`src/rtl/sp1_ff_wr_arb.sv`:
```
// sp1_ff_wr_arb: round-robin write arbiter in front of one shared sp1_ff register.
// NREQ requesters offer a word each. One winner per arbitration gets a one-cycle
// ff_en/ff_d write. Its ack pulses in the following cycle, when q already holds the data.
// Optional build macro: SP1_FF_WR_ARB_FIXPRI_EN selects fixed priority, where the
// lowest index wins, in place of round-robin.
module sp1_ff_wr_arb #(
  parameter int DW   = 32,
  parameter int NREQ = 4,
  parameter int IW   = 3
) (
  input  logic                 clk,
  input  logic                 rst,
  input  logic [NREQ-1:0]      req,
  input  logic [NREQ*DW-1:0]   wdata,
  output logic [NREQ-1:0]      ack,
  output logic                 ff_en,
  output logic [DW-1:0]        ff_d,
  output logic [IW-1:0]        gnt_id,
  output logic                 busy
);

  // Internal vectors are padded to 2**IW slots, so any IW-bit index is in range.
  localparam int NSLOT = 2**IW;

  typedef enum logic [1:0] {IDLE, WRITE, ACK} state_t;

  state_t             state;
  logic [NSLOT-1:0]   gnt_mask;
  logic [NSLOT-1:0]   req_ext;
  logic [NSLOT-1:0]   cand;
  logic [DW-1:0]      wdata_arr [NSLOT];
  logic [IW-1:0]      win;
  logic               found;
  logic               any;

  // Per-slot views: one-hot of the current grant, padded requests and data words.
  generate
    for (genvar gi = 0; gi < NSLOT; gi++) begin : g_slot
      assign gnt_mask[gi] = (gnt_id == IW'(gi));
      if (gi < NREQ) begin : g_live
        assign req_ext[gi]   = req[gi];
        assign wdata_arr[gi] = wdata[gi*DW +: DW];
      end else begin : g_pad
        assign req_ext[gi]   = 1'b0;
        assign wdata_arr[gi] = '0;
      end
    end
  endgenerate

  // In ACK, the acked requester still holds req. Its bit is masked so that it
  // is not counted as a new request.
  assign cand = (state == ACK) ? (req_ext & ~gnt_mask) : req_ext;
  assign any  = |cand;

`ifdef SP1_FF_WR_ARB_FIXPRI_EN
  // Fixed priority: the lowest set candidate wins.
  always_comb begin
    win   = '0;
    found = 1'b0;
    for (int k = 0; k < NSLOT; k++) begin
      if (!found && cand[k]) begin
        win   = IW'(k);
        found = 1'b1;
      end
    end
  end
`else
  logic [IW-1:0] last;
  logic [IW-1:0] idx;

  // Round-robin: search from last+1 and wrap. last itself is checked at the end,
  // so it wins only when it is the sole candidate.
  always_comb begin
    win   = '0;
    found = 1'b0;
    idx   = '0;
    for (int k = 1; k <= NREQ; k++) begin
      idx = IW'((int'(last) + k) % NREQ);
      if (!found && cand[idx]) begin
        win   = idx;
        found = 1'b1;
      end
    end
  end
`endif

  // Arbitration FSM. All outputs are registered here.
  always_ff @(posedge clk or posedge rst) begin
    if (rst) begin
      state  <= IDLE;
      ack    <= '0;
      ff_en  <= 1'b0;
      ff_d   <= '0;
      gnt_id <= '0;
      busy   <= 1'b0;
`ifndef SP1_FF_WR_ARB_FIXPRI_EN
      last   <= IW'(NREQ-1);
`endif
    end else begin
      case (state)
        IDLE: begin
          ack <= '0;
          if (any) begin
            ff_d   <= wdata_arr[win];
            ff_en  <= 1'b1;
            gnt_id <= win;
            busy   <= 1'b1;
            state  <= WRITE;
          end
        end
        WRITE: begin
          // The register captures ff_d on this edge, so the ack can go out next.
          ff_en <= 1'b0;
          ack   <= gnt_mask[NREQ-1:0];
`ifndef SP1_FF_WR_ARB_FIXPRI_EN
          last  <= gnt_id;
`endif
          state <= ACK;
        end
        ACK: begin
          ack <= '0;
          if (any) begin
            ff_d   <= wdata_arr[win];
            ff_en  <= 1'b1;
            gnt_id <= win;
            state  <= WRITE;
          end else begin
            busy   <= 1'b0;
            state  <= IDLE;
          end
        end
        default: begin
          ack   <= '0;
          ff_en <= 1'b0;
          busy  <= 1'b0;
          state <= IDLE;
        end
      endcase
    end
  end

endmodule

```
`config.mk`:
```
export PLATFORM = ihp-sg13g2
export DESIGN_NAME = sp1_ff_wr_arb
export DESIGN_NICKNAME = d
export VERILOG_FILES = /design/src/rtl/sp1_ff_wr_arb.sv
export SDC_FILE = /design/constraint.sdc
export NUM_CORES = 1
export LEC_CHECK = 0
export BUFFER_PORTS_ARGS = -buffer_cell sg13g2_buf_4
export CORE_MARGIN = 17
export CORE_UTILIZATION = 47
export CTS_CLUSTER_DIAMETER = 120
export DETAILED_ROUTE_END_ITERATION = 16
export PLACE_DENSITY = 0.82
export RECOVER_POWER = 25
export SLEW_MARGIN = 40
export SYNTH_ARGS = -nofsm -noshare
export SYNTH_HDL_FRONTEND = slang
export SYNTH_SLANG_ARGS = --single-unit
```
`constraint.sdc`:
```
create_clock -name clk -period 3.15 [get_ports clk]
set_clock_uncertainty 0.15 [all_clocks]
set_input_delay 0.315 -clock clk [delete_from_list [all_inputs] [get_ports clk]]
set_output_delay 0.315 -clock clk [all_outputs]
set_load 0.05 [all_outputs]
```
; ---- Word level (Yosys, flattened, before mapping)
; Index checks and enable logic that the tools add are counted.
; Widths: inputs -> output; s select.
[totals]
ff_bits = 45
memories = 0
word_cells = 79
romBits = 0
output_inout_bits = 41
latchBits = 0
ramBits = 0
[op_classes]
n_mul = 0
n_eq_ne = 12
shifts = 0
reduce_logical = 16
n_bitwise = 8
n_div = 0
addsub = 4
magnitude_cmp = 5
muxes = 27
[op_table]
columns = operator, n
row1 = $bmux 32 s3, 1
row2 = $mux 32, 2
row3 = $lt 3x4->1 const B, 4
row4 = $bmux 1 s3, 4
row5 = $eq 3x3->1 const B, 4
row6 = $mux 3, 4
row7 = $mux 1, 11
row8 = $reduce_or 2->1, 5
row9 = $and 4x8->8, 1
row10 = $mux 8, 1
row11 = $not 8->8, 1
row12 = $reduce_or 8->1, 1
row13 = $eq 3x2->1 const B, 2
row14 = $pmux 2 s3, 1
row15 = $add 2x1->2 const B, 2
row16 = $add 2x2->2 const B, 2
row17 = $and 1x1->1 const A, 4
row18 = $ge 4x4->1 const B, 1
row19 = $mux 4, 1
row20 = $ne 2x2->1 const B, 2
row21 = $not 3->4, 1
row22 = $eq 3x1->1 const B, 1
row23 = $logic_and 1x1->1, 3
row24 = $logic_not 1->1, 3
row25 = other kinds (10), 10

; ---- Logic depth before layout (Yosys ltp)
; Gate-level depths: netlist of the first run.
[logic_depth]
ltp_word = 20
ltp_mapped = 10

; ---- Worst setup path after synthesis of the first run
; OpenSTA, ideal clock, no wires.
[synth_timing]
path_type = reg-to-reg
startpoint = register gnt_id[1]
endpoint = register ff_d[0]
t_required_ns = 2.874
setup_time_ns = 0.126
path_stages_with_launch = 11
arrival_time_ns = 1.519
path_buffers = 3
path_slack_ns = 1.355
path_cell_list = dfrbpq_1 > buf_8 > nand3b_1 > o21ai_1 > nand4_1 > a22oi_1 > buf_8 > buf_8 > mux2_1 > a22oi_1 > o21ai_1
[synth_via]
elab_chain_cells = 20
[synth_rtl]
columns = item, line
row1 = from (decl), 18  ; output logic [IW-1:0] gnt_id,
row2 = from (signal assigned), 106  ; gnt_id <= win;
row3 = from (signal assigned), 125  ; gnt_id <= win;
row4 = "$eq 3x1->1, or another cell as far along", 39  ; assign gnt_mask[gi] = (gnt_id == IW'(gi));
row5 = $not 8->8 *, 52  ; assign cand = (state == ACK) ? (req_ext & ~gnt_mask) : req_ext;
row6 = $and 4x8->8 *, 52
row7 = $mux 8 *, 52
row8 = $bmux 1 s3, 79  ; if (!found && cand[idx]) begin
row9 = $mux 1 (implied by the code), 79
row10 = $mux 1, 79
row11 = $logic_not 1->1, 79
row12 = [3 not listed], -
row13 = $logic_and 1x1->1, 79
row14 = $mux 1, 79
row15 = $logic_not 1->1, 79
row16 = $logic_and 1x1->1, 79
row17 = $mux 3, 79
row18 = $not 3->4 (implied by the code), "104, 123"
row19 = $bmux 32 s3, "104, 123"
row20 = $mux 32 (implied by the code) (2 in a row), "104, 123"
row21 = to (signal assigned), 104  ; ff_d <= wdata_arr[win];
row22 = to (signal assigned), 123  ; ff_d <= wdata_arr[win];
row23 = to (decl), 17  ; output logic [DW-1:0] ff_d,
; Mark *: on every way between the ends. The rest lies on a longest branch, timed or not. The select of a mux whose other input is x is not followed.
; A chain may end at the register's enable or synchronous reset.

; ---- Final worst setup path of the first run
[layout_timing]
startpoint = register gnt_id[0]
endpoint = register ff_d[11]
; The elaborated chain is that of the path after synthesis.

==> metrics.md, run 1 <==
| Metric | Value |
|---|---|
| Power Internal | about 0.0020 W |
| Status | finished, final reports clean |
| Synth top area share | 40.55% |
| Beginning of the critical path | gnt_id[0]$_DFFE_PP0P_ |
| Total grt overflow | 0 |
| # IOs | 175 |
| GPL Wtd Cong | 0.6063 |
| Slew Viols, Final | 0 |
| Post-CTS sizing | 0 |
| Max-fanout violation count | 0 |
| Vias/cell | between 5 and 6 |
| CTS Root Cell | buf_4 |
| Routing usage on Metal3 | roughly 15% |
| Die X-Extent | roughly 140 um |
| Syn_area_per_cell | between 15 and 20 sq um |
| Fin. Hold Viols | 0 |
| Final worst path period need | ~2.3 ns |
| Final WL | ~14,000 um |
| Initial core utilization | approximately 49% |
| Number of antenna violations at the first check in global routing | 0 |
| Switching power | between 0.001 and 0.0015 W |
| Grt Metal2 use | 26.80% |
| Seq/Total Area, Yosys | between 40 and 50% |
| Chip height | ~140 um |
| Comb power frac | a little under three fifths |
| CP Launch Type | register |
| Cts hold-fix bufs | 0 |
| R2R Setup Slk | ~0.88 ns |
| HP Class | reg -> reg |
| Leading area contributor after synthesis | dfrbpq_1 |
| Top cells by count, synth | mux2_1, dfrbpq_1, nor2_1 |
| Crit-path cells | buf_1 -> nand3b_1 -> o21ai_1 -> nand4_1 -> a22oi_1 -> buf_2 -> buf_2 -> buf_1 -> mux2_1 -> nor2_1 -> nor3_2 |
| Clock network fraction of design power | 7.2% |
| RSZ-0062 raised after global routing | false |
| RR Startpoint | gnt_id[0]$_DFFE_PP0P_ |
| Layout Nets | ~640 |
| Synth Instances | 310 |
| Vias in the first global route | slightly below 3,000 |
| Setup Crit Path Kind | reg -> reg |
| Largest net degree at the start of global routing | 9 |
| DRC viols | 0 |
| Hold Slack | roughly 0.13 ns |
| Critical Path End | ff_d[11]$_DFFE_PP0P_ |
| Most common cell in the netlist | mux2_1 |
| Crit path DAT | between 2 and 2.5 ns |
| Area after DPL | approximately 7700 sq um |
| Core Region | about 11,000 sq um |
| Clock sinks | 44 |
| Area contributors post-synth | dfrbpq_1, mux2_1, nor2b_1 |
| GR Metal4 Demand/Resource | 0% |
| Setup Buffers After CTS | 0 |
| Fraction of layout cells with a size suffix above 1 | 38.14% |
| Max FO, Critical Path | 8 |
| P&R area growth vs syn | 45.73% |
| Die area | slightly below 20,000 sq um |
| Multi-input logic area | between 2000 and 3000 sq um |
| Setup TNS | 0 ns |
| Total power draw | 0.003249 W |
| TritonCTS clock tree | done |
| Worst-Margin Slew | 0.3779 ns |
| Netlist cell types | 25 |
| IO buf count | about 170 |
| Sequential share of power | about 38% |
| Routed len/inst | 28.42 um |
| First-pass GRT wire length | between 20,000 and 25,000 um |
| Synth warn | 1 |
| Syn Nets | approximately 440 |
| Worst slew margin | approximately 85% |
| Setup crit end kind | register |
| Worst Path Required | between 3 and 4 ns |
| Post-route ant nets | 0 |
| CTS Buf Count | 9 |
| Ys flop type | dfrbpq_1 |
| Fin area | 7747 sq um |
| PwrDens | around 420 nW/um^2 |
| Clk buf depth | 2 |
| Fillers | around 510 |
| Maximum capacitance violations | 0 |
| Reg2Reg Depth | 11 |
| GRT Max-Usage Layer | Metal2 |
| Total number of vias | approximately 2,800 |
| # Taps | 0 |
| R2R Path End | ff_d[11]$_DFFE_PP0P_ |
| Min setup slack post-route | 0.8754 ns |
| Net Sw Frac | a little under two fifths |
| Worst vdd ir | between 0.004 and 0.005 V |
| All-layer global routing usage | around a tenth |
| Final setup fails | 0 |
| Clock transition at path regs | approximately 0.040 ns |
| Leakage dissipation | around 260 nW |
| Yosys reg bits | 44 |
| FMAX | about 440 MHz |
| Worst-Skew Late Latency | approximately 0.23 ns |
| Final period utilization | about 72% |
| Detailed Place HPWL | 12,550 um |
| Number of inserted diodes | 0 |
| Stages on worst setup path | 11 |
| First-pass detailed-route iteration total | 4 |
| Slowest stage delay, CP | around 0.29 ns |
| CP delay by family, top | buffers and inverters |
| Mapped Area | 5316 sq um |
| Pre-CTS setup slack | between 0.8 and 0.9 ns |
| H-tree depth | 3 |
| Buffers and inverters on the worst path | 4 |
| Reg area | between 2000 and 2500 sq um |
| Crit-path slowest cell | a22oi_1 |
| DRT iter0 DRCs | 160 |
| Rows | 27 |
-- cell usage in the layout (no fill, tap or decap) --
cell type      synthesis  routed
nand2b_1               3       3
nor4_1                 1       1
a21oi_2                1       1
nor2b_1               34      34
a21oi_1               18      18
nor3_2                18      18
dfrbpq_1              44      44
mux2_1                52      52
or2_1                  3       3
buf_2                  5       2
nor2_1                41      41
o21ai_1               25      25
nor3_1                 3       3
tielo                  1       1
or3_1                  1       1
nand2_1                6       6
buf_1                  9      40
a21o_1                 1       1
buf_4                  0     172
inv_1                  9      13
nand4_1                2       2
a22oi_1               15      15
and2_1                 4       4
nand3b_1               5       5
dlygate4sd2_1          0       1
-- worst min-delay path by stage --
stage                                from              endpoint  slack, ns  cells after the start
detailed placement  gnt_id[0]$_DFFE_PP0P_      ack[2]$_DFF_PP0_       0.12                      1
global placement    gnt_id[0]$_DFFE_PP0P_      ack[2]$_DFF_PP0_       0.12                      1
global route                    wdata[85]  ff_d[21]$_DFFE_PP0P_       0.11                      3
finish              gnt_id[0]$_DFFE_PP0P_      ack[2]$_DFF_PP0_       0.13                      1
floorplan             last[0]$_DFFE_PP1P_   last[0]$_DFFE_PP1P_       0.12                      2
CTS                             wdata[85]  ff_d[21]$_DFFE_PP0P_       0.13                      3
-- per-stage QoR --
step | utilization [%] | cells
after floorplan | - | 310
after global placement | 71.08 | 493
after detailed placement | 71.08 | 493
after CTS | 72.49 | 506
after global routing | 71.89 | 506
final | 71.89 | 506
-- flip-flops by register name, summed over array words and instances (netlist names) --
signal / count
state: 2
ff_d: 32
last: 2
ff_en: 1
busy: 1
gnt_id: 2
ack: 4
-- cells by family after synthesis --
kind of cell | Yosys count | synth area share, %
AO/OA/AOI/OAI | 60 | 10.91
AND/OR/NAND/NOR | 121 | 22.02
other | 1 | 0.1365
flip-flops | 44 | 40.55
multiplexers | 52 | 17.75
buffers and inverters | 32 | 8.636
-- power groups by stage --
stage          Clock, W  Sequential, W  Combinational (W)
2_1_floorplan         0        0.00159            0.00106
3_3_place_gp          0        0.00123            0.00179
3_5_place_dp          0        0.00123            0.00183
4_1_cts        0.000241        0.00123            0.00183
5_1_grt        0.000264        0.00125            0.00193
6_report       0.000233        0.00123            0.00179
-- metal layers --
layer	wire length (um)	vias up	share of wire, %
Metal1	-	1491	-
Metal2	7990	1252	56
Metal3	5914	78	41
Metal4	475	0	3.3
Metal5	0	-	0
-- layout make-up --
type	instances	area share (%)
Clock buffer	9	1.686
Clock inverter	4	0.2810
Inverter	9	0.6323
Multi-Input combinational cell	233	34.78
Sequential cell	44	27.82
Tie cell	1	0.09368
Timing Repair Buffer	206	34.71
Power figures use the tool's default switching activity.
==> inputs of run 2 (changes only) <==
Clock period 3.15 ns to 2.4 ns, I/O delays scaled along.
==> metrics.md, run 2 (synthesized netlist as in run 1, its figures left out) <==
| Metric | Value |
|---|---|
| P&R area growth vs syn | 46.25% (was 45.73%) |
| Fin util | 72.14% (was 71.89%) |
| Fraction of layout cells with a size suffix above 1 | 37.38% (was 38.14%) |
| Detailed Place HPWL | 12,450 um (was 12,550 um) |
| R2R Setup Slk | 0.35 ns (was 0.88 ns) |
| GPL Wtd Cong | 0.5982 (was 0.6063) |
| Rows | 27 (unchanged) |
| Clock sinks | 44 (unchanged) |
| CTS Root Cell | buf_4 (unchanged) |
| Cts hold-fix bufs | 0 (unchanged) |
| Crit path DAT | 2.01 ns (was 2.24 ns) |
| Max FO, Critical Path | 8 (unchanged) |
| Core Region | 10,780 sq um (unchanged) |
| Layout Nets | 643 (was 638) |
| Number of inserted diodes | 0 (unchanged) |
| Leakage dissipation | 255.0 nW (was 256.7 nW) |
| TritonCTS clock tree | done (unchanged) |
| Worst Path Required | 2.36 ns (was 3.11 ns) |
| Final cell count without fillers | 511 (was 506) |
| Final period utilization | 85.44% (was 72.21%) |
| CP Launch Type | register (unchanged) |
| Clk buf depth | 2 (unchanged) |
| Vias/cell | 5.542 (was 5.575) |
| Commonest non-fill, non-tap cell in the layout | buf_4 (unchanged) |
| Die X-Extent | 140.4 um (unchanged) |
| DRT iter0 DRCs | 260 (was 160) |
| Routed len/inst | 27.78 um (was 28.42 um) |
| CTS Buf Count | 9 (unchanged) |
| Inst Count DP | 498 (was 493) |
| Hold Slack | 0.06936 ns (was 0.1338 ns) |
| PwrDens | 549.5 nW/um^2 (was 419.3 nW/um^2) |
| Worst slew margin | 86.90% (was 84.93%) |
| Most frequent CP cell | buf_1 |
| Setup Buffers After CTS | 0 (unchanged) |
| FMAX | 487.7 MHz (was 439.6 MHz) |
| Largest net degree at the start of global routing | 9 (unchanged) |
| Die area | 19,700 sq um (unchanged) |
| Min setup slack post-route | 0.3495 ns (was 0.8754 ns) |
| Setup crit end kind | register (unchanged) |
| Final worst path period need | 2.050 ns (was 2.275 ns) |
| Slew Viols, Final | 0 (unchanged) |
| Setup TNS | 0 ns (unchanged) |
| Number of antenna violations at the first check in global routing | 0 (unchanged) |
| Reg with most FFs | ff_d (unchanged) |
| CP delay by family, top | buffers and inverters (unchanged) |
| Post-route ant nets | 0 (unchanged) |
| First-pass detailed-route iteration total | 4 (unchanged) |
| Maximum capacitance violations | 0 (unchanged) |
| Vias in the first global route | 3,053 (was 2,980) |
| Post-CTS sizing | 0 (unchanged) |
| Max-fanout violation count | 0 (unchanged) |
| # Taps | 0 (unchanged) |
| Commonest cells after routing, fill and taps aside | buf_4, mux2_1, buf_1 (was buf_4, mux2_1, dfrbpq_1) |
| First-pass GRT wire length | 21,410 um (was 21,560 um) |
| Buffers and inverters on the worst path | 2 (was 4) |
| Fillers | 511 (was 508) |
| Chip height | 140.4 um (unchanged) |
| Hold wc startpoint | wdata[72] (was gnt_id[0]$_DFFE_PP0P_) |
| # IOs | 175 (unchanged) |
| Total grt overflow | 0 (unchanged) |
| Final WL | 14,200 um (was 14,380 um) |
| Fin. Hold Viols | 0 (unchanged) |
| Setup Crit Path Kind | reg -> reg (unchanged) |
| Status | finished, final reports clean (unchanged) |
| Final setup fails | 0 (unchanged) |
| Crit-path cells | nand3b_1 -> o21ai_1 -> nand4_1 -> a22oi_1 -> buf_1 -> buf_1 -> mux2_1 -> nor2b_1 -> nor3_2 (was buf_1 -> nand3b_1 -> o21ai_1 -> nand4_1 -> a22oi_1 -> buf_2 -> buf_2 -> buf_1 -> mux2_1 -> nor2_1 -> nor3_2) |
| Crit-path slowest cell | buf_1 (was a22oi_1) |
| Worst vdd ir | 0.005411 V (was 0.004274 V) |
| DRC viols | 0 (unchanged) |
| Reg area | 2156 sq um (unchanged) |
| H-tree depth | 3 (unchanged) |
| IO buf count | 173 (unchanged) |
| Reg2Reg Depth | 9 (was 11) |
| R2R Path End | ff_d[15]$_DFFE_PP0P_ (was ff_d[11]$_DFFE_PP0P_) |
| All-layer global routing usage | 9.738% (was 9.990%) |
| Multi-input logic area | 2694 sq um (unchanged) |
| Max reg flops | 32 (unchanged) |
| Slowest stage delay, CP | 0.26 ns (was 0.29 ns) |
| Worst Hold Path EP | ff_d[8]$_DFFE_PP0P_ (was ack[2]$_DFF_PP0_) |
| Initial core utilization | 49.33% (unchanged) |
| RSZ-0062 raised after global routing | false (unchanged) |
| RR Startpoint | state[0]$_DFFE_PP0P_ (was gnt_id[0]$_DFFE_PP0P_) |
| Total number of vias | 2,832 (was 2,821) |
| Clock transition at path regs | 0.05 ns (was 0.04 ns) |
| Worst-Margin Slew | 0.3284 ns (was 0.3779 ns) |
| Worst-Skew Late Latency | 0.22 ns (was 0.23 ns) |
| Hold path cells | 3 (was 1) |
| Regs by FF count | ff_d: 32 flops, ack: 4 flops (unchanged) |
| Pre-CTS setup slack | 0.3783 ns (was 0.8670 ns) |
| HP Class | in -> reg (was reg -> reg) |
==> run 2: cell count changes in the layout (fill, tap and decap cells not counted) <==
cell | previous run | this run
buf_1 | 40 | 47
buf_2 | 2 | 1
buf_4 | 172 | 171
==> run 2: cell type report <==
cell class                      instances  area share, %
Timing Repair Buffer                  211          34.94
Tie cell                                1        0.09335
Inverter                                9         0.6301
Sequential cell                        44          27.72
Multi-Input combinational cell        233          34.66
Clock buffer                            9          1.680
Clock inverter                          4         0.2800
==> run 2: how the worst max path moves through the flow <==
stage / from / endpoint / slack (ns) / cells after the start
after floorplan: gnt_id[1]$_DFFE_PP0P_ / ff_d[0]$_DFFE_PP0P_ / 0.60 / 10
after global placement: state[0]$_DFFE_PP0P_ / ff_d[13]$_DFFE_PP0P_ / 0.49 / 9
after detailed placement: state[0]$_DFFE_PP0P_ / ff_d[15]$_DFFE_PP0P_ / 0.38 / 9
after CTS: state[0]$_DFFE_PP0P_ / ff_d[15]$_DFFE_PP0P_ / 0.36 / 9
after global routing: state[0]$_DFFE_PP0P_ / ff_d[15]$_DFFE_PP0P_ / 0.14 / 9
final: state[0]$_DFFE_PP0P_ / ff_d[15]$_DFFE_PP0P_ / 0.35 / 9
==> run 2: power breakdown <==
group          internal (W)  switching, W  total [W]
sequential          0.00148      0.000132    0.00161
clock              0.000143      0.000159   0.000301
combinational       0.00103       0.00133    0.00236
==> run 2: metrics by stage <==
stage                     power, W  cell area [sq um]
after floorplan           0.003478               5316
after global placement    0.003986               7697
after CTS                 0.004346               7849
after detailed placement  0.004043               7697
after global routing      0.004521               7775
final                     0.004272               7775
==> run 2: worst min-delay path, delay by kind of cell <==
family	cells	cell delay [ns]
compound gates	2	0.12
buf+inv	1	0.06
==> run 2: per-layer routing <==
| metal | wire, um | global-route usage (%) | vias up |
|---|---|---|---|
| Metal5 | 0 | 0 | - |
| Metal4 | 381 | 0.2831 | 0 |
| Metal3 | 5859 | 14.36 | 65 |
| Metal2 | 7956 | 25.69 | 1259 |
| Metal1 | - | - | 1508 |
==> inputs of run 3 (changes only) <==
Clock period 2.4 ns to 2.38 ns, I/O delays scaled along.
==> metrics.md, run 3 (synthesized netlist as in run 1, its figures left out) <==
| Metric | Value |
|---|---|
| Largest net degree at the start of global routing | 9 (unchanged) |
| Power Internal | 0.002683 W (was 0.002649 W) |
| Vias in the first global route | 3,000 (was 3,053) |
| Rows | 27 (unchanged) |
| TritonCTS clock tree | done (unchanged) |
| Fraction of layout cells with a size suffix above 1 | 37.96% (was 37.38%) |
| HP Class | in -> reg (unchanged) |
| R2R Setup Slk | 0.28 ns (was 0.35 ns) |
| Setup Buffers After CTS | 0 (unchanged) |
| Crit-path slowest cell | buf_1 (unchanged) |
| Detailed Place HPWL | 12,190 um (was 12,450 um) |
| Setup TNS | 0 ns (unchanged) |
| Crit path DAT | 2.06 ns (was 2.01 ns) |
| Vias/cell | 5.421 (was 5.542) |
| Commonest cells after routing, fill and taps aside | buf_4, mux2_1, dfrbpq_1, buf_1, nor2_1 (was buf_4, mux2_1, buf_1) |
| Worst slew margin | 88.23% (was 86.90%) |
| First-pass GRT wire length | 20,760 um (was 21,410 um) |
| Reg2Reg Depth | 9 (unchanged) |
| Post-route ant nets | 0 (unchanged) |
| Fin. Hold Viols | 0 (unchanged) |
| Max-fanout violation count | 0 (unchanged) |
| Min setup slack post-route | 0.2833 ns (was 0.3495 ns) |
| Die area | 19,700 sq um (unchanged) |
| RR Startpoint | state[0]$_DFFE_PP0P_ (unchanged) |
| Fillers | 527 (was 511) |
| Setup Crit Path Kind | reg -> reg (unchanged) |
| Pre-CTS setup slack | 0.2983 ns (was 0.3783 ns) |
| Final worst path period need | 2.097 ns (was 2.050 ns) |
| Final setup fails | 0 (unchanged) |
| P&R area growth vs syn | 46.55% (was 46.25%) |
| Hold path cells | 3 (unchanged) |
| Worst-Skew Late Latency | 0.22 ns (about the same) |
| R2R Path End | ff_d[10]$_DFFE_PP0P_ (was ff_d[15]$_DFFE_PP0P_) |
| Total grt overflow | 0 (unchanged) |
| Total number of vias | 2,770 (was 2,832) |
| Routed len/inst | 27.22 um (was 27.78 um) |
| Reg with most FFs | ff_d (unchanged) |
| CTS Buf Count | 9 (unchanged) |
| Layout Nets | 643 (unchanged) |
| RSZ-0062 raised after global routing | false (unchanged) |
| PwrDens | 552.7 nW/um^2 (was 549.5 nW/um^2) |
| Commonest non-fill, non-tap cell in the layout | buf_4 (unchanged) |
| Post-CTS sizing | 0 (unchanged) |
| DRC viols | 0 (unchanged) |
| Die X-Extent | 140.4 um (unchanged) |
| Most frequent CP cell | buf_1 (unchanged) |
| Crit-path cells | nand3b_1 -> o21ai_1 -> nand4_1 -> a22oi_1 -> buf_1 -> buf_1 -> mux2_1 -> nor2b_1 -> nor3_2 (unchanged) |
| Chip height | 140.4 um (unchanged) |
| Final WL | 13,910 um (was 14,200 um) |
| Number of antenna violations at the first check in global routing | 0 (unchanged) |
| Regs by FF count | ff_d: 32 flops, ack: 4 flops (unchanged) |
| First-pass detailed-route iteration total | 4 (unchanged) |
| Worst-Margin Slew | 0.2951 ns (was 0.3284 ns) |
| Number of inserted diodes | 0 (unchanged) |
| Core Region | 10,780 sq um (unchanged) |
| IO buf count | 173 (unchanged) |
| DRT iter0 DRCs | 178 (was 260) |
| Slew Viols, Final | 0 (unchanged) |
| Leakage dissipation | 249.5 nW (was 255.0 nW) |
| Clock network fraction of design power | 7.0% (was 7.1%) |
| Max reg flops | 32 (unchanged) |
| Sequential share of power | 37.8% (was 37.7%) |
| FMAX | 476.9 MHz (was 487.7 MHz) |
| Status | finished, final reports clean (unchanged) |
| Cts hold-fix bufs | 0 (unchanged) |
| Initial core utilization | 49.33% (unchanged) |
| Worst Path Required | 2.34 ns (was 2.36 ns) |
| CP Launch Type | register (unchanged) |
| Worst Hold Path EP | ff_d[4]$_DFFE_PP0P_ (was ff_d[8]$_DFFE_PP0P_) |
| All-layer global routing usage | 9.507% (was 9.738%) |
| # IOs | 175 (unchanged) |
| Final period utilization | 88.10% (was 85.44%) |
| # Taps | 0 (unchanged) |
| Comb power frac | 55.2% (about the same) |
| Setup crit end kind | register (unchanged) |
| Net Sw Frac | 37.69% (was 38.00%) |
| Clock transition at path regs | 0.04 ns (was 0.05 ns) |
| Slowest stage delay, CP | 0.26 ns (about the same) |
| GPL Wtd Cong | 0.5997 (was 0.5982) |
| H-tree depth | 3 (unchanged) |
| Switching power | 0.001623 W (about the same) |
| Clock sinks | 44 (unchanged) |
| Fin util | 72.29% (was 72.14%) |
| Maximum capacitance violations | 0 (unchanged) |
| Clk buf depth | 2 (unchanged) |
| Hold Slack | 0.07014 ns (was 0.06936 ns) |
| Hold wc startpoint | wdata[68] (was wdata[72]) |
| Worst vdd ir | 0.007822 V (was 0.005411 V) |
| Max FO, Critical Path | 8 (unchanged) |
| CTS Root Cell | buf_4 (unchanged) |
run 3: cell types whose count changed in the layout (fill, tap and decap cells not counted):
cell / previous run / this run
buf_4: 171 / 173
buf_2: 1 / 2
buf_1: 47 / 44
run 3: critical path, delay by kind of cell (launching register included):
family / cells / cell delay, ns
muxes: 1 / 0.22
and+or+nand+nor: 4 / 0.51
DFF: 1 / 0.24
buffers and inverters: 2 / 0.49
AOI/OAI and AO/OA: 2 / 0.36
run 3: through the flow:
stage / power [W] / cells / instance area [sq um]
6_report: 0.004306 / 511 / 7791
4_1_cts: 0.004370 / 511 / 7851
3_3_place_gp: 0.004019 / 498 / 7699
5_1_grt: 0.004561 / 511 / 7791
3_5_place_dp: 0.004066 / 498 / 7699
2_1_floorplan: 0.003507 / 310 / 5316
run 3: how the worst max path moves through the flow:
| stage | slack, ns | to | startpoint |
|---|---|---|---|
| 5_1_grt | 0.11 | ff_d[10]$_DFFE_PP0P_ | state[0]$_DFFE_PP0P_ |
| 3_5_place_dp | 0.30 | ff_d[10]$_DFFE_PP0P_ | state[0]$_DFFE_PP0P_ |
| 6_report | 0.28 | ff_d[10]$_DFFE_PP0P_ | state[0]$_DFFE_PP0P_ |
| 3_3_place_gp | 0.49 | ff_d[13]$_DFFE_PP0P_ | state[0]$_DFFE_PP0P_ |
| 2_1_floorplan | 0.58 | ff_d[0]$_DFFE_PP0P_ | gnt_id[1]$_DFFE_PP0P_ |
| 4_1_cts | 0.28 | ff_d[10]$_DFFE_PP0P_ | state[0]$_DFFE_PP0P_ |
run 3: area by class of cell:
| class | count | area (sq um) | area share, % |
|---|---|---|---|
| repair buffers | 211 | 2732 | 35.07 |
| multi-input cells | 233 | 2694 | 34.58 |
| flip-flops and latches | 44 | 2156 | 27.67 |
| clock buffers | 9 | 130.6 | 1.677 |
| inverters | 9 | 48.99 | 0.6288 |
| clock inverters | 4 | 21.77 | 0.2795 |
| tie cells | 1 | 7.258 | 0.09315 |
run 3: metal layers:
metal,up-vias,wire length [um],part of all wire [%],GRT usage (%)
Metal4,0,275,2.0,0
Metal2,1218,7952,57,25.55
Metal5,-,0,0,0
Metal1,1508,-,-,-
Metal3,44,5681,41,13.87
run 3: power by group through the flow:
stage	clock network (W)	logic [W]	registers, W
floorplan	0	0.00140	0.00210
global placement	0	0.00239	0.00163
detailed placement	0	0.00243	0.00164
CTS	0.000310	0.00243	0.00163
global route	0.000336	0.00257	0.00165
finish	0.000302	0.00238	0.00163
